$ cat src/rtl/unidad_carga_alm.sv
// Load/store unit: byte/half/word accesses to a 256-byte big-endian memory,
// with read-modify-write for sub-word stores. Define CHEQUEO_ALINEACION_EN to also reject unaligned half/word accesses.
module unidad_carga_alm (
    input  logic        CLK,
    input  logic        RST,
    input  logic        Inicio,
    input  logic        EsEsc,
    input  logic [1:0]  Tam,
    input  logic        ConSigno,
    input  logic [31:0] DirCPU,
    input  logic [31:0] DatoCPU,
    output logic        Ocupado,
    output logic        Listo,
    output logic [31:0] DatoCarga,
    output logic        Error,
    output logic [31:0] Dir,
    output logic [31:0] DatoE,
    output logic        ESC,
    output logic        Leer,
    input  logic [31:0] DatoS
);

    typedef enum logic [1:0] {REPOSO, LEER, ESCRIBIR, FIN} estado_t;

    estado_t     estado;
    logic        es_esc;
    logic [1:0]  tam_q;
    logic        con_signo_q;
    logic [15:0] dato_cpu_q;

    logic [8:0]  ultimo_c;
    logic [8:0]  fin_acceso_c;
    logic        desalineado_c;
    logic        rechazo_c;
    logic [31:0] carga_c;
    logic [31:0] mezcla_c;

    // Access validation on the raw CPU request, evaluated in REPOSO
    always_comb begin
        ultimo_c = 9'd3;
        case (Tam)
            2'b00:   ultimo_c = 9'd0;
            2'b01:   ultimo_c = 9'd1;
            default: ultimo_c = 9'd3;
        endcase
        fin_acceso_c = {1'b0, DirCPU[7:0]} + ultimo_c;
`ifdef CHEQUEO_ALINEACION_EN
        desalineado_c = ((Tam == 2'b01) && DirCPU[0]) ||
                        ((Tam == 2'b10) && (DirCPU[1:0] != 2'b00));
`else
        desalineado_c = 1'b0;
`endif
        rechazo_c = (Tam == 2'b11) || (DirCPU[31:8] != 24'd0) ||
                    fin_acceso_c[8] || desalineado_c;
    end

    // Load extraction and sub-word store merge from the memory word
    always_comb begin
        carga_c  = DatoS;
        mezcla_c = {dato_cpu_q[15:0], DatoS[15:0]};
        case (tam_q)
            2'b00: begin
                carga_c  = {{24{con_signo_q & DatoS[31]}}, DatoS[31:24]};
                mezcla_c = {dato_cpu_q[7:0], DatoS[23:0]};
            end
            2'b01:   carga_c = {{16{con_signo_q & DatoS[31]}}, DatoS[31:16]};
            default: carga_c = DatoS;
        endcase
    end

    // Control FSM with all outputs registered
    always_ff @(posedge CLK or posedge RST) begin
        if (RST) begin
            estado      <= REPOSO;
            es_esc      <= 1'b0;
            tam_q       <= 2'b00;
            con_signo_q <= 1'b0;
            dato_cpu_q  <= 16'd0;
            Ocupado     <= 1'b0;
            Listo       <= 1'b0;
            Error       <= 1'b0;
            ESC         <= 1'b0;
            Leer        <= 1'b0;
            Dir         <= 32'd0;
            DatoE       <= 32'd0;
            DatoCarga   <= 32'd0;
        end else begin
            Listo <= 1'b0;
            Error <= 1'b0;
            ESC   <= 1'b0;
            Leer  <= 1'b0;
            case (estado)
                REPOSO: begin
                    if (Inicio) begin
                        Ocupado <= 1'b1;
                        if (rechazo_c) begin
                            estado <= FIN;
                            Listo  <= 1'b1;
                            Error  <= 1'b1;
                        end else begin
                            es_esc      <= EsEsc;
                            tam_q       <= Tam;
                            con_signo_q <= ConSigno;
                            dato_cpu_q  <= DatoCPU[15:0];
                            Dir         <= DirCPU;
                            if (EsEsc && (Tam == 2'b10)) begin
                                estado <= ESCRIBIR;
                                ESC    <= 1'b1;
                                DatoE  <= DatoCPU;
                            end else begin
                                estado <= LEER;
                                Leer   <= 1'b1;
                            end
                        end
                    end
                end
                LEER: begin
                    if (es_esc) begin
                        estado <= ESCRIBIR;
                        ESC    <= 1'b1;
                        DatoE  <= mezcla_c;
                    end else begin
                        estado    <= FIN;
                        Listo     <= 1'b1;
                        DatoCarga <= carga_c;
                    end
                end
                ESCRIBIR: begin
                    estado <= FIN;
                    Listo  <= 1'b1;
                end
                FIN: begin
                    estado  <= REPOSO;
                    Ocupado <= 1'b0;
                end
            endcase
        end
    end

endmodule

$ cat config.mk
export PLATFORM = ihp-sg13g2
export DESIGN_NAME = unidad_carga_alm
export DESIGN_NICKNAME = d
export VERILOG_FILES = /design/src/rtl/unidad_carga_alm.sv
export SDC_FILE = /design/constraint.sdc
export NUM_CORES = 1
export LEC_CHECK = 0
export BUFFER_PORTS_ARGS = -buffer_cell sg13g2_buf_4
export CORE_MARGIN = 30
export CORE_UTILIZATION = 50
export CTS_CLUSTER_SIZE = 7
export DETAILED_ROUTE_END_ITERATION = 10
export PLACE_DENSITY = 0.79
export SKIP_CTS_REPAIR_TIMING = 1
export SLEW_MARGIN = 5
export SYNTH_ARGS = -nofsm -noshare
export SYNTH_HDL_FRONTEND = slang
export SYNTH_SLANG_ARGS = --single-unit
$ cat constraint.sdc
create_clock -name CLK -period 7.29 [get_ports CLK]
set_input_delay 0.3645 -clock CLK [delete_from_list [all_inputs] [get_ports CLK]]
set_output_delay 0.3645 -clock CLK [all_outputs]
set_load 0.05 [all_outputs]
Word level (Yosys, flattened, before mapping). Index checks and enable logic that the tools add are counted.

Logic and storage cells: 70. Flip-flop bits (word level): 123. Output and inout bits: 101. Input bits: 103.

Reductions and logical operators: 13. Mux-type cells: 29. Add/subtract/negate cells: 1. Equal/unequal tests: 11. Bitwise logic cells: 3.

Operators with widths (count): 32-bit 2-to-1 mux (5); 32-bit one-hot mux with 2 select lines (2); 24-bit nonzero test (1); 1-bit 2-to-1 mux (14); 8-bit by 9-bit adder with 9-bit output (1); 2-bit == test (second input constant) (4); 2-bit inequality test (second input constant) (4); 2-bit one-hot mux with 4 select lines (1); 2-bit by 1-bit == test with 1-bit output (second input constant) (3); 2-bit zero test (3); 2-bit 2-to-1 mux (3); 5-bit AND reduction (1); 1-bit one-hot mux with 2 select lines (2); 2-bit one-hot mux with 2 select lines (1); 2-bit AND reduction (2); 2-bit nonzero test (2); 1-bit one-hot mux with 3 select lines (1); 3-bit AND reduction (1); 1-bit logical OR (2); 1-bit NOT (2); 1-bit AND (1); 1-bit logical AND (1).

Depth between registers and ports, before layout. Gate-level depths: netlist (run 1).

Depth after elaboration: 7. Mapped depth: 8. Mapped depth without buffers: 5.

Least setup slack after synthesis (run 1). OpenSTA, ideal clock, no wires.

Path kind: input to register. Start point: in DirCPU[8]. End point: reg Dir[0]. Buffers on the path: 2. Data required time: 7.169 ns. Slack: 5.983 ns. Library setup time: 0.121 ns. Cell stages on the path: 7. Arrival time: 1.187 ns. Cells stage by stage: nor4_2 > nand4_1 > nor2_2 > nand3_1 > buf_4 > buf_16 > mux2_1.

Word-level cells in the longest chain between the ends: 5.

RTL lines: start: declaration (RTL line 10) `input logic [31:0] DirCPU,`; 24-bit nonzero test (RTL line 53) `rechazo_c = (Tam == 2'b11) || (DirCPU[31:8] != 24'd0) ||`; 1-bit logical OR (2 in a row) (RTL line 53); 1-bit NOT (no line); 3-bit AND reduction (no line); end signal: assignment (RTL line 105) `Dir <= DirCPU;`; end: declaration (RTL line 16) `output logic [31:0] Dir,`.

No other way between the ends. A chain may end at the register's enable or synchronous reset.

Worst setup path in the final report (run 1).
Start point: reg estado[0]. End point: reg DatoCarga[5].

Word-level cells in the longest chain between the ends: 2.

RTL lines: start: declaration (RTL line 25) `estado_t estado;`; start signal: assignment (RTL line 74) `estado <= REPOSO;`; start signal: assignment (RTL line 97) `estado <= FIN;`; start signal: assignment (RTL line 107) `estado <= ESCRIBIR;`; 2-bit by 1-bit == test with 1-bit output (RTL line 92) `case (estado)`; 2-bit AND reduction (no line); end signal: assignment (RTL line 125) `DatoCarga <= carga_c;`; end: declaration (RTL line 14) `output logic [31:0] DatoCarga,`.

No other way between the ends.

==> reports/results.ini, run 1 <==
[placed_design]
routabilityCongestion = 0.630
io_buffers = 203
postPlaceCellArea_sq_um = 13100
hpwl_microns = 22600
dp.cells = 721
pre_cts_ws_ns = 5.40

[run_status]
violations = max-fanout violations
status = complete, but fails checks

[routing]
avgViaCountPerCell = 5.97
wl_metal3_microns = 12600
ant_nets = 0
drtIter0Drc = 251
drt-pass1-iter-count = 4
vias = 4628
metal4_length_microns = 682
wl_per_cell_microns = 35.3
metal2_length_microns = 14100
wirelength_microns = 27400
drc = 0

[worst_setup_path]
arrival_ns = 2.03
max_stage_delay_ns = 0.31
critical_path.top_delay_family = buffers and inverters
path_max_fanout = 8
endpoint_kind = flop
crit_top_cell = buf_1
path_class = flop to flop
crit_chain = inv_1, nor2_1, nand2b_1, buf_1, buf_1, buf_1, buf_1, o21ai_1
cp_num_buf_inv = 5
cp_slowest_cell = nand2b_1
critPathLaunchType = flop
worst_ep_required_time_ns = 7.52

[cells_and_area]
stdcell_area_sq_um = 14600
fin_cells = 775
drive_above_1_share_pct = 33.0
diodes = 0
syn_to_final_growth_pct = 43.8
nFillCells = 812
nNetsFinal = 875

[power_and_ir_drop]
p_total_uw = 2170
power_leakage_uw = 0.476
peakVddDrop_mv = 1.99
p_per_area_nw_per_um2 = 148

[sta]
tns_ns = 0
setup_viol = 0
max_slew_margin_pct = 81.1
tightest_slew_ns = 0.473
report.final.slew_viol_count = 0
setup_slack_ns = 5.49
clock_skew_ns = 0.00836
grt_setup_unrepaired = no
max_freq_ghz = 0.555
fin_crit_sh_pct = 24.7
min_period_ns = 1.80
hold_viol_final = 0
drv_fanout = 1

[clock_network]
cts_tree = done
clock_latency_ns = 0.36
ctsLongestPathBuffers = 3
numCtsBuffers = 49
cts.sinks = 123
htree_levels = 5
cts.clk_slew.worst_paths_ns = 0.03
root_buffer = buf_8

[synth]
netlist-cell-type-count = 25
synth_common_cells = dfrbpq_1, mux2_1, a21oi_1
synth_nets = 595
synth_most_common_cell = dfrbpq_1
synth_top_cell_by_area = dfrbpq_1
synth-seq-cells = 123
yosys_warnings = 1
synth_cells = 492
syn_area_per_cell_sq_um = 20.7
yosysSeqAreaShare_pct = 59.2
synth.top_cell.area_share_pct = 59.2
synth_area_leaders = dfrbpq_1, mux2_1, a21oi_1
ys.flop_type = dfrbpq_1
synth_area_sq_um = 10200

[floorplanning]
core_sq_um = 19900
rows = 37
io_pins = 204
tap_cells = 0
dieWidth_microns = 203
initial_core_util_pct = 51.2
die-area_sq_um = 41100
fp.dieH_microns = 203

[global_route]
grt_use_total_pct = 8.71
globalRoute.totalOverflow = 0
antenna_found_initial = 0
grt_first_pass_wirelength_microns = 39600
grt_max_degree = 17
grt_pass1_vias = 4927

[job]
cap_violations = 0

[hold_path]
hold_class = primary input to flop

-- logic make-up after synthesis --
group,count (synthesis),synth area share [%]
buf+inv,38,4.65
simple gates,142,12.0
flops,123,59.2
compound gates,113,10.6
mux,76,13.5
-- flip-flops by register name, indices dropped and copies added, names as in the netlist, 2 cells and up --
register and flops:
dato_cpu_q 16, DatoE 32, tam_q 2, DatoCarga 32
Dir 32, estado 2
-- layer usage --
metal / part of all wire, % / global-route usage (%)
Metal2: 51 / 21.2
Metal3: 46 / 14.2
Metal4: 2.5 / 0.190
Metal5: 0 / 0
-- area by class of cell --
class	count	area, sq um	area share [%]
Timing Repair Buffer	263	3380	23.1
Sequential cell	123	6030	41.2
Inverter	4	21.8	0.149
Clock buffer	49	1500	10.3
Clock inverter	5	27.2	0.186
Multi-Input combinational cell	331	3680	25.1
-- per-stage QoR --
| stage | util, % | hold WS (ns) |
|---|---|---|
| 2_1_floorplan | - | 0.284 |
| 3_3_place_gp | 66.0 | 0.267 |
| 3_5_place_dp | 66.0 | 0.269 |
| 4_1_cts | 73.7 | 0.181 |
| 5_1_grt | 73.7 | 0.171 |
| 6_report | 73.7 | 0.198 |
-- power by group --
group	switching (uW)	total [uW]	internal (uW)
Clock	259	910	651
Sequential	12.9	975	962
Combinational	169	284	115
Total	440	2170	1730
-- cell usage in the layout (no fill, tap or decap) --
master	instances
nor3_1	1
nand4_1	2
nand2_1	48
a22oi_1	1
nand3_1	4
nor4_2	3
o21ai_1	37
mux2_1	76
a221oi_1	7
nand3b_1	3
nor2b_1	20
buf_1	60
a21o_1	3
and2_1	26
nor2_1	21
nor4_1	3
buf_8	33
dfrbpq_1	123
buf_4	203
nand2b_1	10
a21oi_1	65
buf_16	16
inv_1	9
nor2_2	1
-- path summary, 6_finish.rpt --
| kind | from | endpoint | slack, ns | cells past startpoint |
|---|---|---|---|---|
| setup / recovery | estado[0] | DatoCarga[5] | 5.49 | 8 |
| hold / removal | ConSigno | con_signo_q | 0.20 | 2 |
| setup reg to reg | estado[0] | DatoCarga[5] | 5.49 | 8 |
| hold reg to reg | Dir[29] | Dir[29] | 0.27 | 1 |
| max in group asynchronous | RST | DatoCarga[8] | 6.05 | 6 |
| min in group asynchronous | RST | Dir[26] | 0.28 | 2 |
(Power assumes the default switching activity.)
==> run 2, diff against run 1 <==
Settings changed: ABC_AREA set to 1, PLACE_DENSITY 0.79 to 0.78.
Clock period 7.29 ns to 1.7 ns, I/O delays scaled along.
==> run 2 against run 1 <==
Net effect: the flow still finishes with violations (max-fanout violations); via count grew 29%; maximum frequency is 16% higher; clock skew is essentially flat; critical endpoint is now DatoCarga[2].
==> reports/results.ini, run 2 <==
[routing]
wl_per_cell_microns = 33.5
metal2_length_microns = 17000
avgViaCountPerCell = 6.10
metal4_length_microns = 2620
wirelength_microns = 32700
drt-pass1-iter-count = 5
drc = 0
wl_metal3_microns = 13100
ant_nets = 0
vias = 5969
drtIter0Drc = 537

[placed_design]
routabilityCongestion = 0.607
postPlaceCellArea_sq_um = 13800
io_buffers = 203
hpwl_microns = 23900
pre_cts_ws_ns = 0.327

[clock_network]
cts.sinks = 123
clock_latency_ns = 0.37
htree_levels = 5
numCtsBuffers = 49
cts_tree = done
root_buffer = buf_8
ctsLongestPathBuffers = 3
cts.clk_slew.worst_paths_ns = 0.02

[sta]
grt_setup_unrepaired = no
max_freq_ghz = 0.642
clock_skew_ns = 0.00837
drv_fanout = 1
max_slew_margin_pct = 88.0
hold_viol_final = 0
setup_slack_ns = 0.143
whs_ns = 0.00760
min_period_ns = 1.56
report.final.slew_viol_count = 0
setup_viol = 0
tns_ns = 0
tightest_slew_ns = 0.300
fin_crit_sh_pct = 91.6

[power_and_ir_drop]
p_per_area_nw_per_um2 = 700
comb_power_share_pct = 24.6
peakVddDrop_mv = 6.84
clkPwrFrac_pct = 34.6
p_sw_share_pct = 26.4
p_int_uw = 8370
p_total_uw = 11400
power_leakage_uw = 0.479
power_switching_uw = 3010
seqPwrFrac_pct = 40.9

[cells_and_area]
drive_above_1_share_pct = 35.9
final_common_cell = buf_4
stdcell_area_sq_um = 16200
diodes = 0
syn_to_final_growth_pct = 51.8
top_regs = DatoCarga (32), DatoE (32), Dir (32)
nNetsFinal = 1078
layout_common_cells = buf_4, dfrbpq_1, inv_1, nand2_1, buf_1

[floorplanning]
io_pins = 204
dieWidth_microns = 206
initial_core_util_pct = 51.1
die-area_sq_um = 42600
rows = 38
tap_cells = 0
core_sq_um = 21000
fp.dieH_microns = 206

[job]
cap_violations = 0

[synth]
synth-seq-cells = 123
netlist-cell-type-count = 23
synth_most_common_cell = dfrbpq_1
synthMuxAreaShare_pct = 2.71
synth_compound_gate_area_share_pct = 11.8
synth_cells = 623
synth_area_sq_um = 10700
ys.flop_type = dfrbpq_1
yosys_warnings = 1
synth.top_cell.area_share_pct = 56.3
synth_top_cell_by_area = dfrbpq_1
synth-simple-area-share_pct = 19.9
syn_area_per_cell_sq_um = 17.2
yosysSeqAreaShare_pct = 56.3
synth_comb_area_leader = simple AND/OR/NAND/NOR gates
synth_common_cells = dfrbpq_1, inv_1, nand2_1
synth_xor_xnor_area_share_pct = 0
synth_nets = 726
synth_area_leaders = dfrbpq_1, nand2_2, a22oi_1

[global_route]
grt_pass1_vias = 5698
globalRoute.totalOverflow = 0
grt_first_pass_wirelength_microns = 42500
grt_max_degree = 17
antenna_found_initial = 0
grt_use_total_pct = 9.11

[run_status]
violations = max-fanout violations
status = complete, but fails checks

[worst_setup_path]
path_max_fanout = 8
worst_ep_required_time_ns = 1.95
endpoint_kind = flop
critPathLaunchType = flop
arrival_ns = 1.81
path_class = flop to flop

[hold_path]
hold_class = primary input to flop

-- run 2: worst max-delay path, cell delays in order, from the launching register on --
cell and delay [ns]:
dfrbpq_1 0.22, buf_1 0.20, buf_1 0.22, buf_1 0.17, a22oi_1 0.13, a22oi_1 0.12, dlygate4sd3_1 0.39
-- run 2: final timing paths --
| kind | from | to | slack [ns] | cells past startpoint |
|---|---|---|---|---|
| worst min-delay path | DatoCPU[19] | DatoE[19] | 0.008 | 5 |
| min in group asynchronous | RST | tam_q[1] | 0.13 | 3 |
| worst max-delay path | tam_q[1] | DatoCarga[2] | 0.14 | 6 |
| max in group asynchronous | RST | DatoCarga[20] | 1.09 | 4 |
| worst max register to register | tam_q[1] | DatoCarga[2] | 0.14 | 6 |
| worst min register to register | Dir[25] | Dir[25] | 0.27 | 1 |
-- run 2: cell type report --
cell class / instances / area, sq um
clock buffers: 49 / 1500
clock inverters: 5 / 27.2
fillers: 774 / 4710
inverters: 87 / 481
multi-input cells: 374 / 3690
flip-flops and latches: 123 / 6030
repair buffers: 340 / 4520
-- run 2: logic make-up after synthesis --
kind of cell | after synthesis
buffers and inverters | 126
muxes | 16
DFF | 123
and+or+nand+nor | 235
AOI/OAI and AO/OA | 123
-- run 2: through the flow --
step,utilization [%],instances
4_1_cts,72.9,919
2_1_floorplan,-,623
5_1_grt,77.5,978
6_report,77.5,978
3_3_place_gp,65.6,865
3_5_place_dp,65.6,865
-- run 2: power by group through the flow --
stage | combinational (uW) | clock, uW | sequential [uW]
after floorplan | 1110 | 0 | 5310
after global placement | 2660 | 0 | 4660
after detailed placement | 2700 | 0 | 4670
after CTS | 2710 | 3920 | 4650
after global routing | 2980 | 4080 | 4690
final | 2800 | 3930 | 4650
-- run 2: per-layer routing --
metal	track usage (%)	part of all wire, %
Metal2	23.0	52
Metal3	14.0	40
Metal4	0.446	8.0
Metal5	0	0.012
==> run 3, diff against run 2 <==
Settings changed: CELL_PAD_IN_SITES_DETAIL_PLACEMENT set to 0, CELL_PAD_IN_SITES_GLOBAL_PLACEMENT set to 1, CORE_UTILIZATION 50 to 41, PLACE_DENSITY 0.78 to 0.82.
Clock period 1.7 ns to 1.75 ns, I/O delays scaled along.
==> run 3 against run 2 <==
Net effect: the run ends with negative hold slack, max-fanout violations unresolved; worst hold slack got worse by 0.017 ns; core utilization down 14 points; clock power shrank 3%; maximum frequency up 12%; combinational power decreased by 5%; sequential power is 3% lower; first-iteration DRC count is 12% lower; highest routed layer is now Metal4.
==> reports/results.ini, run 3 (same netlist as run 2, synthesis figures left out) <==
[cells_and_area]
layout_common_cells = buf_4, dfrbpq_1, inv_1, buf_1, nand2_1
nNetsFinal = 1082
stdcell_area_sq_um = 16200
final_util_pct = 63.4
diodes = 0
drive_above_1_share_pct = 34.7
final_common_cell = buf_4
syn_to_final_growth_pct = 51.6
top_regs = DatoCarga (32), DatoE (32), Dir (32)

[routing]
vias = 5674
drc = 0
avgViaCountPerCell = 5.78
ant_nets = 0
wl_per_cell_microns = 32.0
wirelength_microns = 31400
drtIter0Drc = 473
drt-pass1-iter-count = 5

[sta]
setup_viol = 0
hold_viol_final = 2
drv_fanout = 1
max_slew_margin_pct = 89.7
tightest_slew_ns = 0.258
min_period_ns = 1.39
fin_crit_sh_pct = 79.6
whs_ns = -0.00947
max_freq_ghz = 0.718
tns_ns = 0
grt_setup_unrepaired = no
clock_skew_ns = 0.0111
report.final.slew_viol_count = 0

[clock_network]
clock_latency_ns = 0.37
numCtsBuffers = 49
ctsLongestPathBuffers = 3
cts.sinks = 123
root_buffer = buf_8
cts_tree = done
htree_levels = 5
cts.clk_slew.worst_paths_ns = 0.03

[floorplanning]
core_sq_um = 25600
fp.dieH_microns = 222
io_pins = 204
rows = 42
dieWidth_microns = 222
initial_core_util_pct = 41.8
die-area_sq_um = 49100
tap_cells = 0

[worst_setup_path]
worst_ep_required_time_ns = 1.99
cp_slowest_cell = dfrbpq_1
critPathLaunchType = flop
max_stage_delay_ns = 0.21
arrival_ns = 1.63
path_max_fanout = 8
crit_chain = inv_1, nor2_2, inv_2, nor2_1, inv_2, buf_1, buf_1, a221oi_1, a22oi_1
path_class = flop to flop
endpoint_kind = flop

[global_route]
globalRoute.totalOverflow = 0
grt_use_total_pct = 8.17
grt_pass1_vias = 5737
antenna_found_initial = 0
grt_first_pass_wirelength_microns = 43800
grt_max_degree = 17

[run_status]
violations = negative hold slack, max-fanout violations
status = complete, but fails checks

[power_and_ir_drop]
power_leakage_uw = 0.746
peakVddDrop_mv = 8.65
p_per_area_nw_per_um2 = 677

[job]
cap_violations = 0

[hold_path]
hold_class = primary input to flop

[placed_design]
routabilityCongestion = 0.594
io_buffers = 203
hpwl_microns = 25100
postPlaceCellArea_sq_um = 13700

==> run 3: cell types whose count changed in the layout (fill, tap and decap cells not counted) <==
| cell | before | now |
|---|---|---|
| buf_8 | 35 | 33 |
| buf_1 | 68 | 82 |
| buf_2 | 8 | 0 |
==> run 3: layer usage <==
metal | up-vias | wire, microns | global-route usage (%)
Metal1 | 2854 | - | -
Metal5 | - | 0 | 0
Metal3 | 179 | 14000 | 13.4
Metal4 | 0 | 1330 | 0
Metal2 | 2641 | 16100 | 20.0
==> run 3: where the power goes <==
part           total (uW)  internal [uW]  switching [uW]
clock network        3800           2710            1090
logic                2660           1050            1610
registers            4520           4320             195
total               11000           8090            2890
==> run 3: path summary, 6_finish.rpt <==
check,startpoint,slack (ns),cells past startpoint,endpoint
setup / recovery,estado[0],0.36,9,DatoCarga[10]
hold / removal,DatoCPU[30],-0.009,5,DatoE[30]
setup reg to reg,estado[0],0.36,9,DatoCarga[10]
hold reg to reg,Dir[19],0.27,1,Dir[19]
max in group asynchronous,RST,0.68,6,Dir[13]
min in group asynchronous,RST,0.37,3,Error
==> run 3: critical path, delay by kind of cell, from the launching register on <==
| family | cells | cell delay [ns] |
|---|---|---|
| buffers and inverters | 5 | 0.55 |
| flip-flops | 1 | 0.21 |
| AO/OA/AOI/OAI | 2 | 0.28 |
| AND/OR/NAND/NOR | 2 | 0.22 |
==> run 3: per-stage QoR <==
step           power, uW  hold WS [ns]  setup WS [ns]  instances
2_1_floorplan       6240         0.187          0.376        623
3_3_place_gp        7090         0.256          0.467        869
3_5_place_dp        7140         0.258          0.402        869
4_1_cts            10900        -0.129          0.410        923
5_1_grt            11400       0.00524          0.234        982
6_report           11000      -0.00947          0.357        982
==> run 3: cell type report <==
cell class / count / area, sq um
clock inverter: 5 / 27.2
multi-input combinational: 374 / 3690
timing repair buffer: 344 / 4510
fill: 1254 / 9380
inverter: 87 / 481
sequential: 123 / 6030
clock buffer: 49 / 1500
